==> src/rtl/tx_frame_scheduler_if.sv <==
// Queue-side and engine-side handshake bundle for tx_frame_scheduler.
// The master modport is the scheduler; the slave modport is its environment.
interface tx_frame_scheduler_if #(
    parameter int NQ    = 4,
    parameter int QW    = 2,
    parameter int LEN_W = 10
);
    logic [NQ-1:0]       q_req;
    logic [NQ*LEN_W-1:0] q_len_qw;
    logic [NQ-1:0]       q_grant;
    logic [NQ-1:0]       q_done;
    logic                eng_start;
    logic [QW-1:0]       eng_qsel;
    logic [LEN_W-1:0]    eng_len_qw;
    logic                eng_ack;
    logic                eng_done;
    logic                eng_abort;

    modport master (
        input  q_req, q_len_qw, eng_ack, eng_done,
        output q_grant, q_done, eng_start, eng_qsel, eng_len_qw, eng_abort
    );

    modport slave (
        output q_req, q_len_qw, eng_ack, eng_done,
        input  q_grant, q_done, eng_start, eng_qsel, eng_len_qw, eng_abort
    );
endinterface

==> src/rtl/tx_frame_scheduler.sv <==
// Frame-granularity round-robin arbiter sharing one tx MAC engine among NQ queues,
// with a completion watchdog. Define TX_SCHED_IFG_EN to insert IFG_CYCLES idle cycles between frames.
//
// state | meaning
// IDLE  | arbitrate among eligible queues when enabled
// ISSUE | eng_start held with latched qsel/len until eng_ack
// WAIT  | frame in flight; watchdog counting down to abort
// GAP   | inter-frame idle cycles (TX_SCHED_IFG_EN builds only)
module tx_frame_scheduler #(
    parameter int NQ         = 4,
    parameter int QW         = 2,
    parameter int LEN_W      = 10,
    parameter int TIMEOUT    = 4096,
    parameter int IFG_CYCLES = 2
) (
    input  logic                 clk,
    input  logic                 reset,
    input  logic                 enable,
    tx_frame_scheduler_if.master bus,
    output logic                 timeout_err,
    output logic [31:0]          frames_sent
);

    if (NQ < 2 || NQ > 8 || QW != $clog2(NQ) || TIMEOUT < 1 || TIMEOUT > 65535 ||
        IFG_CYCLES < 1 || IFG_CYCLES > 255) begin : g_param_err
        $error("tx_frame_scheduler: illegal parameter combination");
    end

    localparam logic [15:0]    WD_LOAD = 16'(TIMEOUT - 1);
    localparam logic [NQ-1:0]  ONE_HOT = NQ'(1);

`ifdef TX_SCHED_IFG_EN
    typedef enum logic [1:0] {S_IDLE, S_ISSUE, S_WAIT, S_GAP} state_t;
    logic [7:0] gap_left;
`else
    typedef enum logic [1:0] {S_IDLE, S_ISSUE, S_WAIT} state_t;
`endif

    state_t            state;
    logic [QW-1:0]     last_sel;
    logic [15:0]       wd_left;

    logic [LEN_W-1:0]  len_arr [NQ];
    logic [NQ-1:0]     elig;
    logic              found;
    logic [QW-1:0]     pick;
    logic [QW-1:0]     cand;

    // Rotating priority scan starting just after the last served queue.
    always_comb begin
        found = 1'b0;
        pick  = last_sel;
        cand  = '0;
        for (int i = 0; i < NQ; i++) begin
            len_arr[i] = bus.q_len_qw[i*LEN_W +: LEN_W];
            elig[i]    = bus.q_req[i] && (len_arr[i] != '0);
        end
        for (int k = 1; k <= NQ; k++) begin
            cand = QW'((int'(last_sel) + k) % NQ);
            if (!found && elig[cand]) begin
                found = 1'b1;
                pick  = cand;
            end
        end
    end

    always_ff @(posedge clk) begin
        if (reset) begin
            state          <= S_IDLE;
            last_sel       <= QW'(NQ - 1);
            wd_left        <= '0;
            bus.q_grant    <= '0;
            bus.q_done     <= '0;
            bus.eng_start  <= 1'b0;
            bus.eng_qsel   <= '0;
            bus.eng_len_qw <= '0;
            bus.eng_abort  <= 1'b0;
            timeout_err    <= 1'b0;
            frames_sent    <= '0;
`ifdef TX_SCHED_IFG_EN
            gap_left       <= '0;
`endif
        end else begin
            bus.q_done    <= '0;
            bus.eng_abort <= 1'b0;
            case (state)
                S_IDLE: begin
                    if (enable && found) begin
                        bus.q_grant    <= ONE_HOT << pick;
                        bus.eng_qsel   <= pick;
                        bus.eng_len_qw <= len_arr[pick];
                        bus.eng_start  <= 1'b1;
                        state          <= S_ISSUE;
                    end
                end
                S_ISSUE: begin
                    if (bus.eng_ack) begin
                        bus.eng_start <= 1'b0;
                        wd_left       <= WD_LOAD;
                        state         <= S_WAIT;
                    end
                end
                S_WAIT: begin
                    // Completion takes precedence over a simultaneous watchdog expiry.
                    if (bus.eng_done) begin
                        bus.q_done  <= bus.q_grant;
                        bus.q_grant <= '0;
                        frames_sent <= frames_sent + 32'd1;
                        last_sel    <= bus.eng_qsel;
`ifdef TX_SCHED_IFG_EN
                        gap_left    <= 8'(IFG_CYCLES - 1);
                        state       <= S_GAP;
`else
                        state       <= S_IDLE;
`endif
                    end else if (wd_left <= 16'd1) begin
                        bus.eng_abort <= 1'b1;
                        timeout_err   <= 1'b1;
                        bus.q_grant   <= '0;
                        last_sel      <= bus.eng_qsel;
`ifdef TX_SCHED_IFG_EN
                        gap_left      <= 8'(IFG_CYCLES - 1);
                        state         <= S_GAP;
`else
                        state         <= S_IDLE;
`endif
                    end else begin
                        wd_left <= wd_left - 16'd1;
                    end
                end
`ifdef TX_SCHED_IFG_EN
                S_GAP: begin
                    if (gap_left == '0) state <= S_IDLE;
                    else                gap_left <= gap_left - 8'd1;
                end
`endif
                default: state <= S_IDLE;
            endcase
        end
    end

endmodule

==> src/flat_wrapper.sv <==
// flat-port wrapper written by rule: the top's interface ports become plain ports
module tx_frame_scheduler_flat 
#(
    parameter int NQ         = 4,
    parameter int QW         = 2,
    parameter int LEN_W      = 10,
    parameter int TIMEOUT    = 4096,
    parameter int IFG_CYCLES = 2
)
  (clk, reset, enable, timeout_err, frames_sent, bus_q_req, bus_q_len_qw, bus_eng_ack, bus_eng_done, bus_q_grant, bus_q_done, bus_eng_start, bus_eng_qsel, bus_eng_len_qw, bus_eng_abort);
  tx_frame_scheduler_if #(.NQ(NQ), .QW(QW), .LEN_W(LEN_W)) bus_i ();
  input  logic clk;
  input  logic reset;
  input  logic enable;
  output logic timeout_err;
  output logic [31:0] frames_sent;
  input wire logic [$bits(bus_i.q_req)-1:0] bus_q_req;
  input wire logic [$bits(bus_i.q_len_qw)-1:0] bus_q_len_qw;
  input wire logic [$bits(bus_i.eng_ack)-1:0] bus_eng_ack;
  input wire logic [$bits(bus_i.eng_done)-1:0] bus_eng_done;
  output wire logic [$bits(bus_i.q_grant)-1:0] bus_q_grant;
  output wire logic [$bits(bus_i.q_done)-1:0] bus_q_done;
  output wire logic [$bits(bus_i.eng_start)-1:0] bus_eng_start;
  output wire logic [$bits(bus_i.eng_qsel)-1:0] bus_eng_qsel;
  output wire logic [$bits(bus_i.eng_len_qw)-1:0] bus_eng_len_qw;
  output wire logic [$bits(bus_i.eng_abort)-1:0] bus_eng_abort;
  assign bus_i.q_req = bus_q_req;
  assign bus_i.q_len_qw = bus_q_len_qw;
  assign bus_i.eng_ack = bus_eng_ack;
  assign bus_i.eng_done = bus_eng_done;
  assign bus_q_grant = bus_i.q_grant;
  assign bus_q_done = bus_i.q_done;
  assign bus_eng_start = bus_i.eng_start;
  assign bus_eng_qsel = bus_i.eng_qsel;
  assign bus_eng_len_qw = bus_i.eng_len_qw;
  assign bus_eng_abort = bus_i.eng_abort;
  tx_frame_scheduler #(.NQ(NQ), .QW(QW), .LEN_W(LEN_W), .TIMEOUT(TIMEOUT), .IFG_CYCLES(IFG_CYCLES)) u_core (.clk(clk), .reset(reset), .enable(enable), .bus(bus_i), .timeout_err(timeout_err), .frames_sent(frames_sent));
endmodule
==> config.mk <==
export PLATFORM = ihp-sg13g2
export DESIGN_NAME = tx_frame_scheduler_flat
export DESIGN_NICKNAME = d
export VERILOG_FILES = /design/src/rtl/tx_frame_scheduler_if.sv /design/src/rtl/tx_frame_scheduler.sv /design/src/flat_wrapper.sv
export SDC_FILE = /design/constraint.sdc
export NUM_CORES = 1
export LEC_CHECK = 0
export ABC_CLOCK_PERIOD_IN_PS = 4300
export BUFFER_PORTS_ARGS = -buffer_cell sg13g2_buf_2
export CAP_MARGIN = 20
export CORE_MARGIN = 24
export CORE_UTILIZATION = 60
export CTS_CLUSTER_SIZE = 6
export DETAILED_ROUTE_END_ITERATION = 16
export GPL_TIMING_DRIVEN = 0
export MAX_ROUTING_LAYER = Metal4
export PLACE_DENSITY = 0.85
export SLEW_MARGIN = 20
export SYNTH_ARGS = -nofsm -noshare
export SYNTH_HDL_FRONTEND = slang
export SYNTH_SLANG_ARGS = --single-unit
==> constraint.sdc <==
create_clock -name clk -period 4.3 [get_ports clk]
set_clock_uncertainty 0.15 [all_clocks]
set_input_delay 0.43 -clock clk [delete_from_list [all_inputs] [get_ports clk]]
set_output_delay 0.43 -clock clk [all_outputs]
set_load 0.02 [all_outputs]
==> ihp-sg13g2_excerpts/config.mk <==
# Excerpt of ihp-sg13g2/config.mk
# A value set with ?= is a default, which the design's own settings replace.
export DONT_USE_CELLS += \
sg13g2_lgcp_1 \
sg13g2_sighold \
sg13g2_slgcp_1 \
sg13g2_dfrbp_2
export IO_PLACER_V ?= Metal2
export IO_PLACER_H ?= Metal3
export CORE_MARGIN ?= 17.5
export PLACE_DENSITY ?= 0.65
export MIN_ROUTING_LAYER    ?= Metal2
export MAX_ROUTING_LAYER    ?= Metal5
==> ihp-sg13g2_excerpts/tech.lef <==
# Excerpt of ihp-sg13g2/lef/sg13g2_tech.lef
LAYER Metal1
  TYPE ROUTING ;
  DIRECTION HORIZONTAL ;
  PITCH 0.42 ;
  WIDTH 0.16 ;
END Metal1
LAYER Metal2
  TYPE ROUTING ;
  DIRECTION VERTICAL ;
  PITCH 0.48 ;
  WIDTH 0.20 ;
END Metal2
LAYER Metal3
  TYPE ROUTING ;
  DIRECTION HORIZONTAL ;
  PITCH 0.42 ;
  WIDTH 0.20 ;
END Metal3
LAYER Metal4
  TYPE ROUTING ;
  DIRECTION VERTICAL ;
  PITCH 0.48 ;
  WIDTH 0.20 ;
END Metal4
LAYER Metal5
  TYPE ROUTING ;
  DIRECTION HORIZONTAL ;
  PITCH 0.42 ;
  WIDTH 0.20 ;
END Metal5
# Excerpt of ihp-sg13g2/lef/sg13g2_stdcell.lef
SITE CoreSite
  CLASS CORE ;
  SIZE 0.48 BY 3.78 ;
END CoreSite
==> ihp-sg13g2_excerpts/setRC.tcl <==
# Excerpt of ihp-sg13g2/setRC.tcl
# kohm/um and pF/um, for estimates until the routed wires are extracted.
set_layer_rc -layer Metal2 -resistance 2.53519E-03 -capacitance 1.69121E-04
set_layer_rc -layer Metal3 -resistance 1.54329E-03 -capacitance 1.82832E-04
set_layer_rc -layer Metal4 -resistance 6.31424E-04 -capacitance 1.66454E-04
set_layer_rc -layer Metal5 -resistance 6.84051E-04 -capacitance 8.57431E-05
set_wire_rc -signal -resistance 2.07259E-03 -capacitance 1.73072E-04
set_wire_rc -clock -resistance 2.48603E-03 -capacitance 1.44812E-04
==> ihp-sg13g2_excerpts/cells.lib <==
/* An excerpt, not the whole library; the values are those that the flow read. It holds, for a
   selection of cell families, the type with the most instances after synthesis of run 1. Some cells
   of the worst setup path after synthesis of run 1 are included. Some of that path's arcs have
   their delay table, with only the index points near the path's slews and loads. Of an arc's
   conditions, only those that set its delay on the path are kept. The other tables are samples, cut
   to their first index points. Everything else is left out. */
/* ihp-sg13g2/lib/sg13g2_stdcell_typ_1p20V_25C.lib */
library (sg13g2_stdcell_typ_1p20V_25C) {
  delay_model : table_lookup;
  capacitive_load_unit (1,pf);
  leakage_power_unit : "1pW";
  time_unit : "1ns";
  voltage_unit : "1V";
  nom_temperature : 25;
  nom_voltage : 1.2;
  operating_conditions (sg13g2_stdcell_typ_1p20V_25C) {
    process : 1;
    temperature : 25;
    voltage : 1.2;
  }
  lu_table_template (TIMING_DELAY_7x7ds1) {
    variable_1 : input_net_transition;
    variable_2 : total_output_net_capacitance;
  }
  power_lut_template (passive_POWER_7x1ds1) {
    variable_1 : input_transition_time;
  }
  cell (sg13g2_buf_4) {
    area : 14.5152;
    pin (X) {
      direction : "output";
      function : "A";
      timing () {
        related_pin : "A";
        timing_sense : positive_unate;
        timing_type : combinational;
        cell_fall (TIMING_DELAY_7x7ds1) {
          index_1 ("0.0186, 0.0966");
          index_2 ("0.001, 0.0936");
          values ( \
            "0.0624446, 0.126646", \
            "0.0998451, 0.165055" \
          );
        }
      }
    }
    pin (A) {
      direction : "input";
      capacitance : 0.00370215;
    }
  }
  cell (sg13g2_buf_8) {
    area : 23.5872;
    pin (X) {
      direction : "output";
      function : "A";
      timing () {
        related_pin : "A";
        timing_sense : positive_unate;
        timing_type : combinational;
        cell_rise (TIMING_DELAY_7x7ds1) {
          index_1 ("0.0186, 0.0966, 0.174");
          index_2 ("0.001, 0.1872, 0.312");
          values ( \
            "0.0558704, 0.128711, 0.172578", \
            "0.0936785, 0.167695, 0.211413", \
            "0.118276, 0.194256, 0.23788" \
          );
        }
      }
    }
    pin (A) {
      direction : "input";
      capacitance : 0.00856578;
    }
  }
  cell (sg13g2_dfrbpq_1) {
    area : 48.9888;
    cell_leakage_power : 510.516;
    pin (Q) {
      direction : "output";
      function : "IQ";
    }
    pin (CLK) {
      direction : "input";
      capacitance : 0.00276968;
      internal_power () {
        rise_power (passive_POWER_7x1ds1) {
          index_1 ("0.0186, 0.0966, 0.174");
          values ( \
            "0.0110468, 0.0106605, 0.0106869" \
          );
        }
      }
    }
    pin (D) {
      direction : "input";
      capacitance : 0.00141962;
    }
    pin (RESET_B) {
      direction : "input";
      capacitance : 0.00508666;
    }
    ff (IQ,IQN) {
      clear : "RESET_B'";
      clocked_on : "CLK";
      next_state : "D";
    }
  }
  cell (sg13g2_nand2_1) {
    area : 7.2576;
    cell_leakage_power : 81.2456;
    pin (Y) {
      direction : "output";
      function : "!(A*B)";
    }
    pin (A) {
      direction : "input";
      capacitance : 0.00288593;
    }
    pin (B) {
      direction : "input";
      capacitance : 0.00297812;
    }
  }
  cell (sg13g2_nand4_1) {
    area : 10.8864;
    pin (Y) {
      direction : "output";
      function : "!(A*B*C*D)";
      timing () {
        related_pin : "D";
        timing_sense : negative_unate;
        timing_type : combinational;
        cell_fall (TIMING_DELAY_7x7ds1) {
          index_1 ("0.0186, 0.0966, 0.174, 0.3294");
          index_2 ("0.001, 0.0234");
          values ( \
            "0.0829563, 0.26089", \
            "0.108794, 0.289985", \
            "0.1265, 0.313436", \
            "0.15249, 0.354015" \
          );
        }
      }
    }
    pin (A) {
      direction : "input";
      capacitance : 0.00287103;
    }
    pin (B) {
      direction : "input";
      capacitance : 0.00301034;
    }
    pin (C) {
      direction : "input";
      capacitance : 0.00302907;
    }
    pin (D) {
      direction : "input";
      capacitance : 0.00299934;
    }
  }
  cell (sg13g2_nor2_1) {
    area : 7.2576;
    cell_leakage_power : 82.9235;
    pin (Y) {
      direction : "output";
      function : "!(A+B)";
      timing () {
        related_pin : "B";
        timing_sense : negative_unate;
        timing_type : combinational;
        cell_fall (TIMING_DELAY_7x7ds1) {
          index_1 ("0.0186, 0.0966");
          index_2 ("0.001, 0.0234");
          values ( \
            "0.0219387, 0.0737406", \
            "0.0431965, 0.119781" \
          );
        }
      }
    }
    pin (A) {
      direction : "input";
      capacitance : 0.00304068;
    }
    pin (B) {
      direction : "input";
      capacitance : 0.00291906;
    }
  }
  cell (sg13g2_nor4_2) {
    area : 21.7728;
    pin (Y) {
      direction : "output";
      function : "!(A+B+C+D)";
      timing () {
        related_pin : "B";
        timing_sense : negative_unate;
        timing_type : combinational;
        cell_rise (TIMING_DELAY_7x7ds1) {
          index_1 ("0.0186, 0.0966");
          index_2 ("0.001, 0.0468");
          values ( \
            "0.106402, 0.381209", \
            "0.131772, 0.407908" \
          );
        }
      }
    }
    pin (A) {
      direction : "input";
      capacitance : 0.00575888;
    }
    pin (B) {
      direction : "input";
      capacitance : 0.00571716;
    }
    pin (C) {
      direction : "input";
      capacitance : 0.00567206;
    }
    pin (D) {
      direction : "input";
      capacitance : 0.00553397;
    }
  }
  cell (sg13g2_o21ai_1) {
    area : 9.072;
    cell_leakage_power : 126.64;
    pin (Y) {
      direction : "output";
      function : "!((A1+A2)*B1)";
    }
    pin (A1) {
      direction : "input";
      capacitance : 0.00337155;
    }
    pin (A2) {
      direction : "input";
      capacitance : 0.0033406;
    }
    pin (B1) {
      direction : "input";
      capacitance : 0.00320963;
    }
  }
  cell (sg13g2_or3_1) {
    area : 12.7008;
    pin (X) {
      direction : "output";
      function : "(A+B+C)";
      timing () {
        related_pin : "C";
        timing_sense : positive_unate;
        timing_type : combinational;
        cell_fall (TIMING_DELAY_7x7ds1) {
          index_1 ("0.0966, 0.174");
          index_2 ("0.001, 0.0234, 0.039");
          values ( \
            "0.141305, 0.216676, 0.254781", \
            "0.164365, 0.241043, 0.27962" \
          );
        }
      }
    }
    pin (A) {
      direction : "input";
      capacitance : 0.00259423;
    }
    pin (B) {
      direction : "input";
      capacitance : 0.00252763;
    }
    pin (C) {
      direction : "input";
      capacitance : 0.00240308;
    }
  }
  cell (sg13g2_xnor2_1) {
    area : 14.5152;
    pin (Y) {
      direction : "output";
      function : "!(A^B)";
      timing () {
        related_pin : "B";
        timing_sense : positive_unate;
        timing_type : combinational;
        when : "A";
        cell_rise (TIMING_DELAY_7x7ds1) {
          index_1 ("0.0186, 0.0966");
          index_2 ("0.001, 0.0234");
          values ( \
            "0.0680719, 0.134896", \
            "0.100331, 0.168662" \
          );
        }
      }
    }
    pin (A) {
      direction : "input";
      capacitance : 0.00562179;
    }
    pin (B) {
      direction : "input";
      capacitance : 0.00508831;
    }
  }
}
## Use of the excerpt's cells after synthesis of run 1

Instances and area:

| cell | number | area (sq um) |
|---|---|---|
| dfrbpq_1 | 75 | 3,674.2 |
| nor2_1 | 68 | 493.5 |
| o21ai_1 | 53 | 480.8 |
| nand2_1 | 43 | 312.1 |
| nand4_1 | 23 | 250.4 |
| xnor2_1 | 18 | 261.3 |
| or3_1 | 14 | 177.8 |
| nor4_2 | 2 | 43.5 |
| buf_4 | 2 | 29.0 |
| buf_8 | 1 | 23.6 |
| types not in the excerpt (24) | 270 | 2,556.3 |
| all cells | 569 | 8,302.5 |

## Slew, load and delay along the worst setup path after synthesis of run 1

Ideal clock, no wire load.

- Path kind: input port to flip-flop
- Arrival at the input port: 0.4300 ns

Arc by arc:

| cell | arc | edges | input transition (ns) | fanout | load capacitance (pF) | arc delay (ns) | arrival at the output (ns) |
|---|---|---|---|---|---|---|---|
| buf_8 | A->X | rise->rise | 0.0000 | 7 | 0.0218 | 0.0549 | 0.4849 |
| nand4_1 | D->Y | rise->fall | 0.0235 | 3 | 0.0109 | 0.1632 | 0.6482 |
| or3_1 | C->X | fall->fall | 0.1680 | 1 | 0.0036 | 0.1713 | 0.8194 |
| buf_4 | A->X | fall->fall | 0.0385 | 6 | 0.0230 | 0.0873 | 0.9068 |
| nor4_2 | B->Y | fall->rise | 0.0330 | 3 | 0.0113 | 0.1731 | 1.0799 |
| nand4_1 | D->Y | rise->fall | 0.1637 | 1 | 0.0036 | 0.1453 | 1.2252 |
| buf_4 | A->X | fall->fall | 0.0944 | 7 | 0.0283 | 0.1180 | 1.3431 |
| nor3_2 | B->Y | fall->rise | 0.0384 | 1 | 0.0051 | 0.0894 | 1.4325 |
| xnor2_1 | B->Y | rise->rise | 0.0723 | 1 | 0.0030 | 0.0963 | 1.5288 |
| nor2_1 | B->Y | rise->fall | 0.0637 | 1 | 0.0014 | 0.0355 | 1.5643 |

- Arrival time: 1.5643 ns
- Required time: 4.0262 ns
- Slack: 2.4619 ns

==> results.py, run 1 <==
metrics = {
    "status": {
        "status": "finished with violations",
        "violations": "fanout limit",
    },
    "power": {
        "seq_power_share_pct": 60.0,
        "pwr_density_cell_nw_per_um2": 157,
        "p_sw_share_pct": 19.0,
        "vdd_drop_max_mv": 2.34,
        "clkPwrFrac_pct": 28.9,
        "combPwrFrac_pct": 11.1,
        "p_leak_nw": 240,
        "total_power_mw": 1.64,
        "p_int_mw": 1.33,
        "power_switching_mw": 0.311,
    },
    "drt": {
        "routed_wl_um": 18900,
        "antenna_left": 0,
        "drcViolationCount": 0,
        "dr.pass1.iters": 4,
        "vias": 4683,
        "dr.first_iter.drc_count": 312,
        "wl_per_cell_um": 23.7,
        "routed_via_density": 5.88,
    },
    "sta": {
        "rsz0062_at_grt": "no",
        "finalMaxSlewViolations": 0,
        "finalSetupViolations": 0,
        "drv_fanout": 1,
        "finalCriticalPeriod_ns": 2.04,
        "finalWorstSetupSlack_ns": 2.26,
        "fin_crit_sh_pct": 47.3,
        "relSlewSlack_pct": 85.4,
        "worst_pin_slew_ns": 0.365,
        "setup_tns_ns": 0,
        "max_freq_ghz": 0.491,
        "finalHoldViolCount": 0,
    },
    "cts": {
        "cts_buffers": 17,
        "insertion_delay_ns": 0.33,
        "cts_sinks": 75,
        "cts_setup_buffers": 0,
        "clk_pin_slew_ns": 0.03,
        "htreeDepth": 4,
        "root_buffer": "buf_4",
        "cts_resized": 0,
        "ctsHoldBuffers": 0,
        "cts_tree": "built",
        "clockBufferDepth": 2,
    },
    "floorplan": {
        "core_area_um2": 13300,
        "io_pins": 104,
        "die_h_um": 166,
        "die_w_um": 166,
        "tap_cells": 0,
        "num_rows": 30,
        "fp.dieArea_um2": 27400,
        "initial_core_util_pct": 62.3,
    },
    "placed_design": {
        "dp_hpwl_um": 15400,
        "dp_cells": 775,
        "place.gp.congestion": 0.683,
        "dpl_worst_slack_ns": 1.97,
        "port_buffers": 102,
    },
    "job": {
        "maxCapViolCount": 0,
    },
    "logic_synthesis": {
        "ys_ff_latch": 75,
        "synth_top_flop_cell": "dfrbpq_1",
        "yosysSeqAreaShare_pct": 44.3,
        "syn_area_um2": 8300,
        "avgSynthCellArea_um2": 14.6,
        "ys_warn_count": 1,
        "synth.distinct_cells": 34,
        "postSynthCellCount": 569,
    },
    "global_route": {
        "grt_pass1_vias": 4754,
        "grt_usage_pct": 12.9,
        "grt_overflow": 0,
        "grt_max_degree": 17,
        "grt_pass1_wl_um": 30200,
        "antenna_found_initial": 0,
    },
    "worst_hold_path": {
        "hp-class": "flop to flop",
    },
    "worst_setup_path": {
        "critPathKind": "input pin to flop",
        "start_kind": "input pin",
        "cp-end-kind": "flop",
        "crit_fanout": 8,
        "cp.arrival_ns": 2.09,
        "critPathRequiredTime_ns": 4.36,
    },
    "finish": {
        "syn2layout_area_growth_pct": 25.3,
        "antenna_cells": 0,
        "nFillCells": 607,
        "final_cells": 797,
        "fin_util_pct": 78.0,
        "layout-drive-gt1-share_pct": 17.7,
        "nNetsFinal": 843,
    },
}
-- per-stage QoR --
step | instance area (um2) | hold WS (ns)
5_1_grt | 10400 | 0.132
4_1_cts | 10400 | 0.122
3_3_place_gp | 9770 | 0.106
3_5_place_dp | 9980 | 0.111
2_1_floorplan | 8840 | 0.0964
6_report | 10400 | 0.121
-- worst max-delay path, stage by stage --
cell     delay [ns]
buf_2          0.06
nor4_1         0.19
nand4_1        0.30
a22oi_1        0.19
a21oi_1        0.14
buf_2          0.12
buf_1          0.15
nor2_1         0.08
buf_1          0.10
buf_1          0.18
nand2_1        0.10
nand3_1        0.05
-- cell usage after synthesis (all sizes together), types with 3 or more instances --
cell type | count | area, um2
a22oi | 4 | 43.4
and3 | 17 | 216
a221oi | 5 | 72.6
o21ai | 53 | 481
or4 | 13 | 189
nand2 | 45 | 334
nand4 | 23 | 250
or3 | 14 | 178
a21o | 3 | 38.1
inv | 40 | 218
and2 | 15 | 136
buf | 40 | 337
dfrbpq | 75 | 3670
nor2b | 16 | 149
nor2 | 71 | 526
a21oi | 35 | 318
nand2b | 4 | 36.3
nand3 | 36 | 327
nor3 | 11 | 114
nor4 | 13 | 163
xnor2 | 18 | 261
xor2 | 12 | 174
-- flip-flops by register name, summed over array words and instances (netlist names) --
signal and cells:
u_core.bus.eng_start 1, u_core.bus.eng_len_qw 10, u_core.frames_sent 32, u_core.bus.eng_abort 1
u_core.wd_left 16, u_core.bus.q_grant 4, u_core.bus.q_done 4, u_core.bus.eng_qsel 2
u_core.timeout_err 1, u_core.state 2, u_core.last_sel 2
-- per-layer routing --
metal	global-route usage [%]	vias up	wire length, um	share of wire [%]
Metal5	-	-	0	0
Metal2	23.8	2105	9530	50
Metal1	-	2386	-	-
Metal3	14.2	192	8310	44
Metal4	0.368	0	1080	5.7
-- power groups by stage --
stage | Combinational (mW) | Clock [mW] | Sequential (mW)
after floorplan | 0.106 | 0 | 0.998
after global placement | 0.164 | 0 | 0.992
after detailed placement | 0.176 | 0 | 0.993
after CTS | 0.177 | 0.484 | 0.983
after global routing | 0.201 | 0.511 | 0.984
final | 0.181 | 0.473 | 0.983
-- area by class of cell --
| cell class | count | area [um2] | area share, % |
|---|---|---|---|
| tie cells | 75 | 544 | 5.23 |
| multi-input cells | 413 | 4070 | 39.1 |
| inverters | 40 | 218 | 2.09 |
| clock inverters | 5 | 27.2 | 0.262 |
| plain buffers | 40 | 337 | 3.24 |
| repair buffers | 132 | 1140 | 11.0 |
| flip-flops and latches | 75 | 3670 | 35.3 |
| clock buffers | 17 | 392 | 3.77 |
-- final timing paths --
| kind | cells past startpoint | start | slack (ns) | to |
|---|---|---|---|---|
| worst max register to register | 9 | u_core.state[0]$_SDFFE_PP0P_ | 2.28 | u_core.frames_sent[21]$_SDFFE_PP0P_ |
| worst max-delay path | 12 | bus_q_len_qw[2] | 2.26 | u_core.bus.eng_len_qw[6]$_SDFFE_PP0P_ |
| worst min-delay path | 2 | u_core.wd_left[15]$_SDFFE_PP0P_ | 0.12 | u_core.wd_left[15]$_SDFFE_PP0P_ |
| worst min register to register | 2 | u_core.wd_left[15]$_SDFFE_PP0P_ | 0.12 | u_core.wd_left[15]$_SDFFE_PP0P_ |
-- layout by cell type, fill, tap and decap left out, types with 12 or more instances in the layout --
cell	count
and2_1	15
and3_1	17
buf_2	111
a21oi_1	35
dfrbpq_1	75
nand2_1	43
nor2b_1	15
nand3_1	36
buf_1	58
inv_1	45
or4_1	13
xor2_1	12
nand4_1	23
nor2_1	68
tiehi	75
xnor2_1	18
buf_8	17
or3_1	14
o21ai_1	53
-- cells by family (layout without fill, tap and decap cells) --
kind of cell    count (synthesis)  in the layout  synth area share (%)
flops                          75             75                  44.3
other cells                     1             75                0.0874
buf+inv                        80            234                  6.69
compound gates                100            100                  11.5
xor+xnor                       30             30                  5.24
simple gates                  283            283                  32.3
(Power assumes the default switching activity.)
==> inputs of run 2 (changes only) <==
--- a/config.mk
+++ b/config.mk
@@ -5,16 +5,16 @@
 export SDC_FILE = /design/constraint.sdc
 export NUM_CORES = 1
 export LEC_CHECK = 0
-export ABC_CLOCK_PERIOD_IN_PS = 4300
+export ABC_CLOCK_PERIOD_IN_PS = 2000
 export BUFFER_PORTS_ARGS = -buffer_cell sg13g2_buf_2
 export CAP_MARGIN = 20
 export CORE_MARGIN = 24
-export CORE_UTILIZATION = 60
+export CORE_UTILIZATION = 56
 export CTS_CLUSTER_SIZE = 6
 export DETAILED_ROUTE_END_ITERATION = 16
 export GPL_TIMING_DRIVEN = 0
 export MAX_ROUTING_LAYER = Metal4
-export PLACE_DENSITY = 0.85
+export PLACE_DENSITY = 0.8
 export SLEW_MARGIN = 20
 export SYNTH_ARGS = -nofsm -noshare
 export SYNTH_HDL_FRONTEND = slang
==> constraint.sdc (replaced) <==
create_clock -name clk -period 2 [get_ports clk]
set_clock_uncertainty 0.15 [all_clocks]
set_input_delay 0.2 -clock clk [delete_from_list [all_inputs] [get_ports clk]]
set_output_delay 0.2 -clock clk [all_outputs]
set_load 0.02 [all_outputs]
==> run 2 against run 1 <==
First-iteration DRC count increased by 14%. Critical path type is now flop to flop. Sequential power rose by 110%. Global-route usage is 0.54 points lower. The flow still finishes with violations (fanout limit). Core utilization is 3.8 points lower. Sequential share of layout area decreased by 0.52 points. Design area increased by 1.5%. Wire length shrank 0.98%. Clock power grew 110%. Worst hold slack got worse by 0.11 ns.
==> results.py, run 2 (synthesized netlist as in run 1, its figures left out) <==
metrics = {
    "status": {
        "violations": "fanout limit",
        "status": "finished with violations",
    },
    "floorplan": {
        "die_h_um": 170,
        "num_rows": 31,
        "core_area_um2": 14200,
        "initial_core_util_pct": 58.3,
        "die_w_um": 170,
        "tap_cells": 0,
        "io_pins": 104,
        "fp.dieArea_um2": 28800,
    },
    "worst_setup_path": {
        "crit_fanout": 8,
        "crit_chain": "nand2b_1 -> buf_2 -> buf_2 -> nor4_2 -> nand4_1 -> buf_2 -> nor2_2 -> nand3_1 -> xor2_1 -> nor2_2",
        "r2r_start": "u_core.state[0]$_SDFFE_PP0P_",
        "r2r_slack_ns": 0.16,
        "reg2regPathDepth": 10,
        "startpoint": "u_core.state[0]$_SDFFE_PP0P_",
        "setup.worst_path.end": "u_core.frames_sent[18]$_SDFFE_PP0P_",
        "critPathRequiredTime_ns": 2.06,
        "cp-end-kind": "flop",
        "cpPeakStageDelay_ns": 0.28,
        "cp_slowest_cell": "nor4_2",
        "cp.arrival_ns": 1.90,
        "start_kind": "flop",
        "crit_path_frequent_cell": "buf_2",
        "timing.rr.end": "u_core.frames_sent[18]$_SDFFE_PP0P_",
        "critPathKind": "flop to flop",
    },
    "sta": {
        "finalHoldViolCount": 0,
        "fin_crit_sh_pct": 92.0,
        "finalCriticalPeriod_ns": 1.84,
        "relSlewSlack_pct": 86.2,
        "finalSetupViolations": 0,
        "max_freq_ghz": 0.544,
        "finalMaxSlewViolations": 0,
        "worst_pin_slew_ns": 0.347,
        "rsz0062_at_grt": "no",
        "drv_fanout": 1,
    },
    "cts": {
        "clk_pin_slew_ns": 0.04,
        "clockBufferDepth": 2,
        "cts_tree": "built",
        "htreeDepth": 4,
        "insertion_delay_ns": 0.33,
        "root_buffer": "buf_4",
        "cts_sinks": 75,
        "cts_buffers": 17,
    },
    "power": {
        "total_power_mw": 3.53,
        "vdd_drop_max_mv": 5.75,
        "pwr_density_cell_nw_per_um2": 334,
        "p_leak_nw": 283,
    },
    "finish": {
        "nFillCells": 690,
        "layout_commonest_cell": "buf_2",
        "final_cells": 807,
        "reg.largest.list": "u_core.frames_sent: 32 flops, u_core.wd_left: 16 flops, u_core.bus.eng_len_qw: 10 flops",
        "nNetsFinal": 853,
        "mostFrequentLayoutCells": "buf_2, dfrbpq_1, tiehi",
        "antenna_cells": 0,
        "syn2layout_area_growth_pct": 27.2,
        "largest_register_ffs": 32,
        "layout-drive-gt1-share_pct": 17.8,
        "top_register": "u_core.frames_sent",
    },
    "drt": {
        "routed_wl_um": 18700,
        "vias": 4632,
        "wl_per_cell_um": 23.2,
        "dr.pass1.iters": 5,
        "antenna_left": 0,
        "drcViolationCount": 0,
        "routed_via_density": 5.74,
        "dr.first_iter.drc_count": 356,
    },
    "global_route": {
        "grt_overflow": 0,
        "grt_max_degree": 17,
        "grt_pass1_vias": 4694,
        "antenna_found_initial": 0,
        "grt_pass1_wl_um": 29800,
        "grt_usage_pct": 12.4,
    },
    "placed_design": {
        "port_buffers": 102,
        "dp_cells": 775,
        "dp_hpwl_um": 15200,
        "place.gp.congestion": 0.673,
    },
    "worst_hold_path": {
        "hp-class": "input pin to flop",
    },
    "job": {
        "maxCapViolCount": 0,
    },
}
## run 2: cell types whose count changed in the layout (fill, tap and decap cells not counted)
| cell | change |
|---|---|
| dlygate4sd3_1 | +8 |
| buf_4 | +1 |
| buf_2 | +2 |
| buf_1 | -1 |
## run 2: through the flow
step                      util (%)  TNS [ns]  worst slack (ns)  area [um2]  hold WS, ns
after floorplan                  -         0             0.383        8840       0.0964
after global placement        68.6         0             0.127        9770        0.105
after detailed placement      70.2    -0.623           -0.0837        9980        0.134
after CTS                     73.9         0            0.0513       10500     0.000111
after global routing          74.2         0            0.0388       10600       0.0218
final                         74.2         0             0.161       10600       0.0110
## run 2: repair_timing
item / in CTS / in global routing
gates resized for setup: 0 / 1
endpoints found under the hold margin: 9 / 1
hold buffers: 7 / 1
setup buffers: 0 / 2
setup endpoints to repair: 0 / 10
## run 2: where the power goes
group	switching [mW]	internal, mW
clock network	0.404	0.610
registers	0.0222	2.09
logic	0.240	0.159
## run 2: worst max-delay path, delay by kind of cell (launching register included)
family                 cells  cell delay, ns
AND/OR/NAND/NOR            6            0.85
XOR/XNOR                   1            0.12
buffers and inverters      3            0.41
flip-flops                 1            0.19
## run 2: worst min-delay path by stage
stage | start | slack [ns] | cells past startpoint | to
finish | bus_q_len_qw[3] | 0.01 | 5 | u_core.bus.eng_len_qw[3]$_SDFFE_PP0P_
global route | bus_q_len_qw[29] | 0.02 | 4 | u_core.bus.eng_len_qw[9]$_SDFFE_PP0P_
CTS | bus_q_len_qw[0] | 0.0001 | 5 | u_core.bus.eng_len_qw[0]$_SDFFE_PP0P_
detailed placement | u_core.wd_left[15]$_SDFFE_PP0P_ | 0.13 | 2 | u_core.wd_left[15]$_SDFFE_PP0P_
global placement | u_core.wd_left[15]$_SDFFE_PP0P_ | 0.11 | 2 | u_core.wd_left[15]$_SDFFE_PP0P_
floorplan | u_core.wd_left[15]$_SDFFE_PP0P_ | 0.1 | 2 | u_core.wd_left[15]$_SDFFE_PP0P_
## run 2: routing by layer
metal	routed length [um]	vias to the layer above	track usage [%]
Metal1	-	2408	-
Metal2	9350	2084	22.3
Metal3	8590	140	14.2
Metal4	802	0	0.0626
Metal5	0	-	-
## run 2: final cells by class
type | count | area [um2] | share of cell area (%)
Inverter | 40 | 218 | 2.06
Clock buffer | 17 | 392 | 3.71
Clock inverter | 5 | 27.2 | 0.258
Multi-Input combinational cell | 413 | 4070 | 38.5
Timing Repair Buffer | 142 | 1300 | 12.3
Tie cell | 75 | 544 | 5.16
Buffer | 40 | 337 | 3.20
Sequential cell | 75 | 3670 | 34.8
==> inputs of run 3 (changes only) <==
--- a/config.mk
+++ b/config.mk
@@ -9,12 +9,13 @@
 export BUFFER_PORTS_ARGS = -buffer_cell sg13g2_buf_2
 export CAP_MARGIN = 20
 export CORE_MARGIN = 24
-export CORE_UTILIZATION = 56
+export CORE_UTILIZATION = 45
 export CTS_CLUSTER_SIZE = 6
 export DETAILED_ROUTE_END_ITERATION = 16
 export GPL_TIMING_DRIVEN = 0
 export MAX_ROUTING_LAYER = Metal4
-export PLACE_DENSITY = 0.8
+export PLACE_DENSITY = 0.66
+export REMOVE_ABC_BUFFERS = 1
 export SLEW_MARGIN = 20
 export SYNTH_ARGS = -nofsm -noshare
 export SYNTH_HDL_FRONTEND = slang
==> run 3 against run 2 <==
The flow still finishes with violations (fanout limit). Non-clock buffer count shrank 15. Worst hold slack gained 0.0092 ns. Critical endpoint is now u_core.bus.eng_len_qw[0]$_SDFFE_PP0P_. Largest power group unchanged. Total power shrank 0.72%. Cell count shrank 1.9%. Via count shrank 3.3%. Global-route usage shrank 1.8 points. Combinational power shrank 5.0%. Critical path depth grew 3. Sequential power is essentially flat. Wire length shrank 0.70%. Core utilization shrank 16 points.
==> results.py, run 3 (synthesized netlist as in run 1, its figures left out) <==
metrics = {
    "drt": {
        "dr.pass1.iters": 4,
        "drcViolationCount": 0,
        "antenna_left": 0,
        "routed_wl_um": 18600,
        "wl_per_cell_um": 23.5,
        "vias": 4480,
        "dr.first_iter.drc_count": 273,
        "routed_via_density": 5.66,
    },
    "sta": {
        "rsz0062_at_grt": "no",
        "finalSetupViolations": 0,
        "worst_pin_slew_ns": 0.285,
        "fin_hold_ws_ns": 0.0202,
        "fin_crit_sh_pct": 93.8,
        "setup_tns_ns": 0,
        "finalHoldViolCount": 0,
        "drv_fanout": 1,
        "finalCriticalPeriod_ns": 1.88,
        "max_freq_ghz": 0.533,
        "finalMaxSlewViolations": 0,
        "relSlewSlack_pct": 88.6,
        "finalWorstSetupSlack_ns": 0.124,
    },
    "cts": {
        "clockBufferDepth": 2,
        "clk_pin_slew_ns": 0.03,
        "cts_tree": "built",
        "root_buffer": "buf_4",
        "cts_buffers": 17,
        "htreeDepth": 4,
        "insertion_delay_ns": 0.33,
        "cts_sinks": 75,
    },
    "floorplan": {
        "num_rows": 35,
        "die_h_um": 184,
        "fp.dieArea_um2": 33800,
        "io_pins": 104,
        "die_w_um": 184,
        "tap_cells": 0,
        "initial_core_util_pct": 46.4,
        "core_area_um2": 17900,
    },
    "finish": {
        "final_area_um2": 10500,
        "nFillCells": 998,
        "top_register": "u_core.frames_sent",
        "syn2layout_area_growth_pct": 25.9,
        "mostFrequentLayoutCells": "buf_2, dfrbpq_1, tiehi",
        "layout-drive-gt1-share_pct": 17.4,
        "antenna_cells": 0,
        "fin_util_pct": 58.4,
        "nNetsFinal": 838,
        "largest_register_ffs": 32,
        "layout_commonest_cell": "buf_2",
        "final_cells": 792,
        "reg.largest.list": "u_core.frames_sent: 32 flops, u_core.wd_left: 16 flops, u_core.bus.eng_len_qw: 10 flops",
    },
    "job": {
        "maxCapViolCount": 0,
    },
    "global_route": {
        "grt_pass1_wl_um": 29400,
        "grt_max_degree": 17,
        "grt_usage_pct": 10.5,
        "antenna_found_initial": 0,
        "grt_pass1_vias": 4514,
        "grt_overflow": 0,
    },
    "worst_setup_path": {
        "startpoint": "bus_q_len_qw[32]",
        "setup.worst_path.end": "u_core.bus.eng_len_qw[0]$_SDFFE_PP0P_",
        "start_kind": "input pin",
        "critPathRequiredTime_ns": 2.06,
        "cp.arrival_ns": 1.93,
        "timing.rr.end": "u_core.bus.eng_len_qw[0]$_SDFFE_PP0P_",
        "r2r_slack_ns": 0.15,
        "cp-end-kind": "flop",
        "r2r_start": "u_core.last_sel[1]$_SDFFE_PP1P_",
        "reg2regPathDepth": 11,
        "crit_fanout": 8,
        "critPathKind": "input pin to flop",
    },
    "placed_design": {
        "place.gp.congestion": 0.645,
        "dpl_worst_slack_ns": -0.333,
        "port_buffers": 103,
        "dp_cells": 753,
        "place_area_um2": 9780,
        "dp_hpwl_um": 15000,
    },
    "status": {
        "violations": "fanout limit",
        "status": "finished with violations",
    },
    "power": {
        "total_power_mw": 3.50,
        "pwr_density_cell_nw_per_um2": 335,
        "p_leak_nw": 515,
        "vdd_drop_max_mv": 4.04,
    },
    "worst_hold_path": {
        "hp-class": "input pin to flop",
    },
}
-- run 3: changes by cell type in the layout (fill, tap and decap cells not counted) --
cell           change
buf_4              -1
nor4_1             -2
dlygate4sd3_1      +2
nor4_2             +2
buf_8              -1
buf_1              -9
buf_2              -6
-- run 3: critical path: stages --
cell	delay [ns]
buf_2	0.06
nor4_1	0.20
nand4_1	0.13
buf_2	0.12
a22oi_1	0.15
buf_1	0.22
o21ai_1	0.09
buf_1	0.14
buf_1	0.18
buf_2	0.15
and3_1	0.10
o21ai_1	0.10
nand3_1	0.08
-- run 3: where the power goes --
group          internal [mW]  switching (mW)
clock network          0.609           0.397
registers               2.09          0.0233
logic                  0.150           0.229
-- run 3: final cells by class --
| cell class | instances | area [um2] | area share (%) |
|---|---|---|---|
| tie | 75 | 544 | 5.21 |
| inverter | 40 | 218 | 2.08 |
| multi-input combinational | 413 | 4090 | 39.1 |
| clock inverter | 5 | 27.2 | 0.260 |
| clock buffer | 17 | 392 | 3.75 |
| sequential | 75 | 3670 | 35.1 |
| timing repair buffer | 167 | 1510 | 14.5 |
-- run 3: worst min path at each step --
stage,start,endpoint,slack [ns],cells after the start
after floorplan,u_core.wd_left[15]$_SDFFE_PP0P_,u_core.wd_left[15]$_SDFFE_PP0P_,0.1,2
after global placement,u_core.wd_left[15]$_SDFFE_PP0P_,u_core.wd_left[15]$_SDFFE_PP0P_,0.11,2
after detailed placement,u_core.wd_left[15]$_SDFFE_PP0P_,u_core.wd_left[15]$_SDFFE_PP0P_,0.13,2
after CTS,bus_q_len_qw[4],u_core.bus.eng_len_qw[4]$_SDFFE_PP0P_,0.002,5
after global routing,bus_q_len_qw[25],u_core.bus.eng_len_qw[5]$_SDFFE_PP0P_,0.03,4
final,bus_q_len_qw[4],u_core.bus.eng_len_qw[4]$_SDFFE_PP0P_,0.02,5
-- run 3: metal layers --
layer | vias to the layer above | track usage, % | wire [um]
Metal5 | - | - | 0
Metal4 | 0 | 0.227 | 671
Metal3 | 111 | 11.4 | 7930
Metal2 | 1990 | 19.7 | 10000
Metal1 | 2379 | - | -
-- run 3: repair_timing --
item	in CTS	in global routing
resized for setup	0	5
hold endpoints to repair	10	0
pin swaps	1	4
setup buffers	1	6
setup endpoints to repair	2	12
hold buffers	10	0
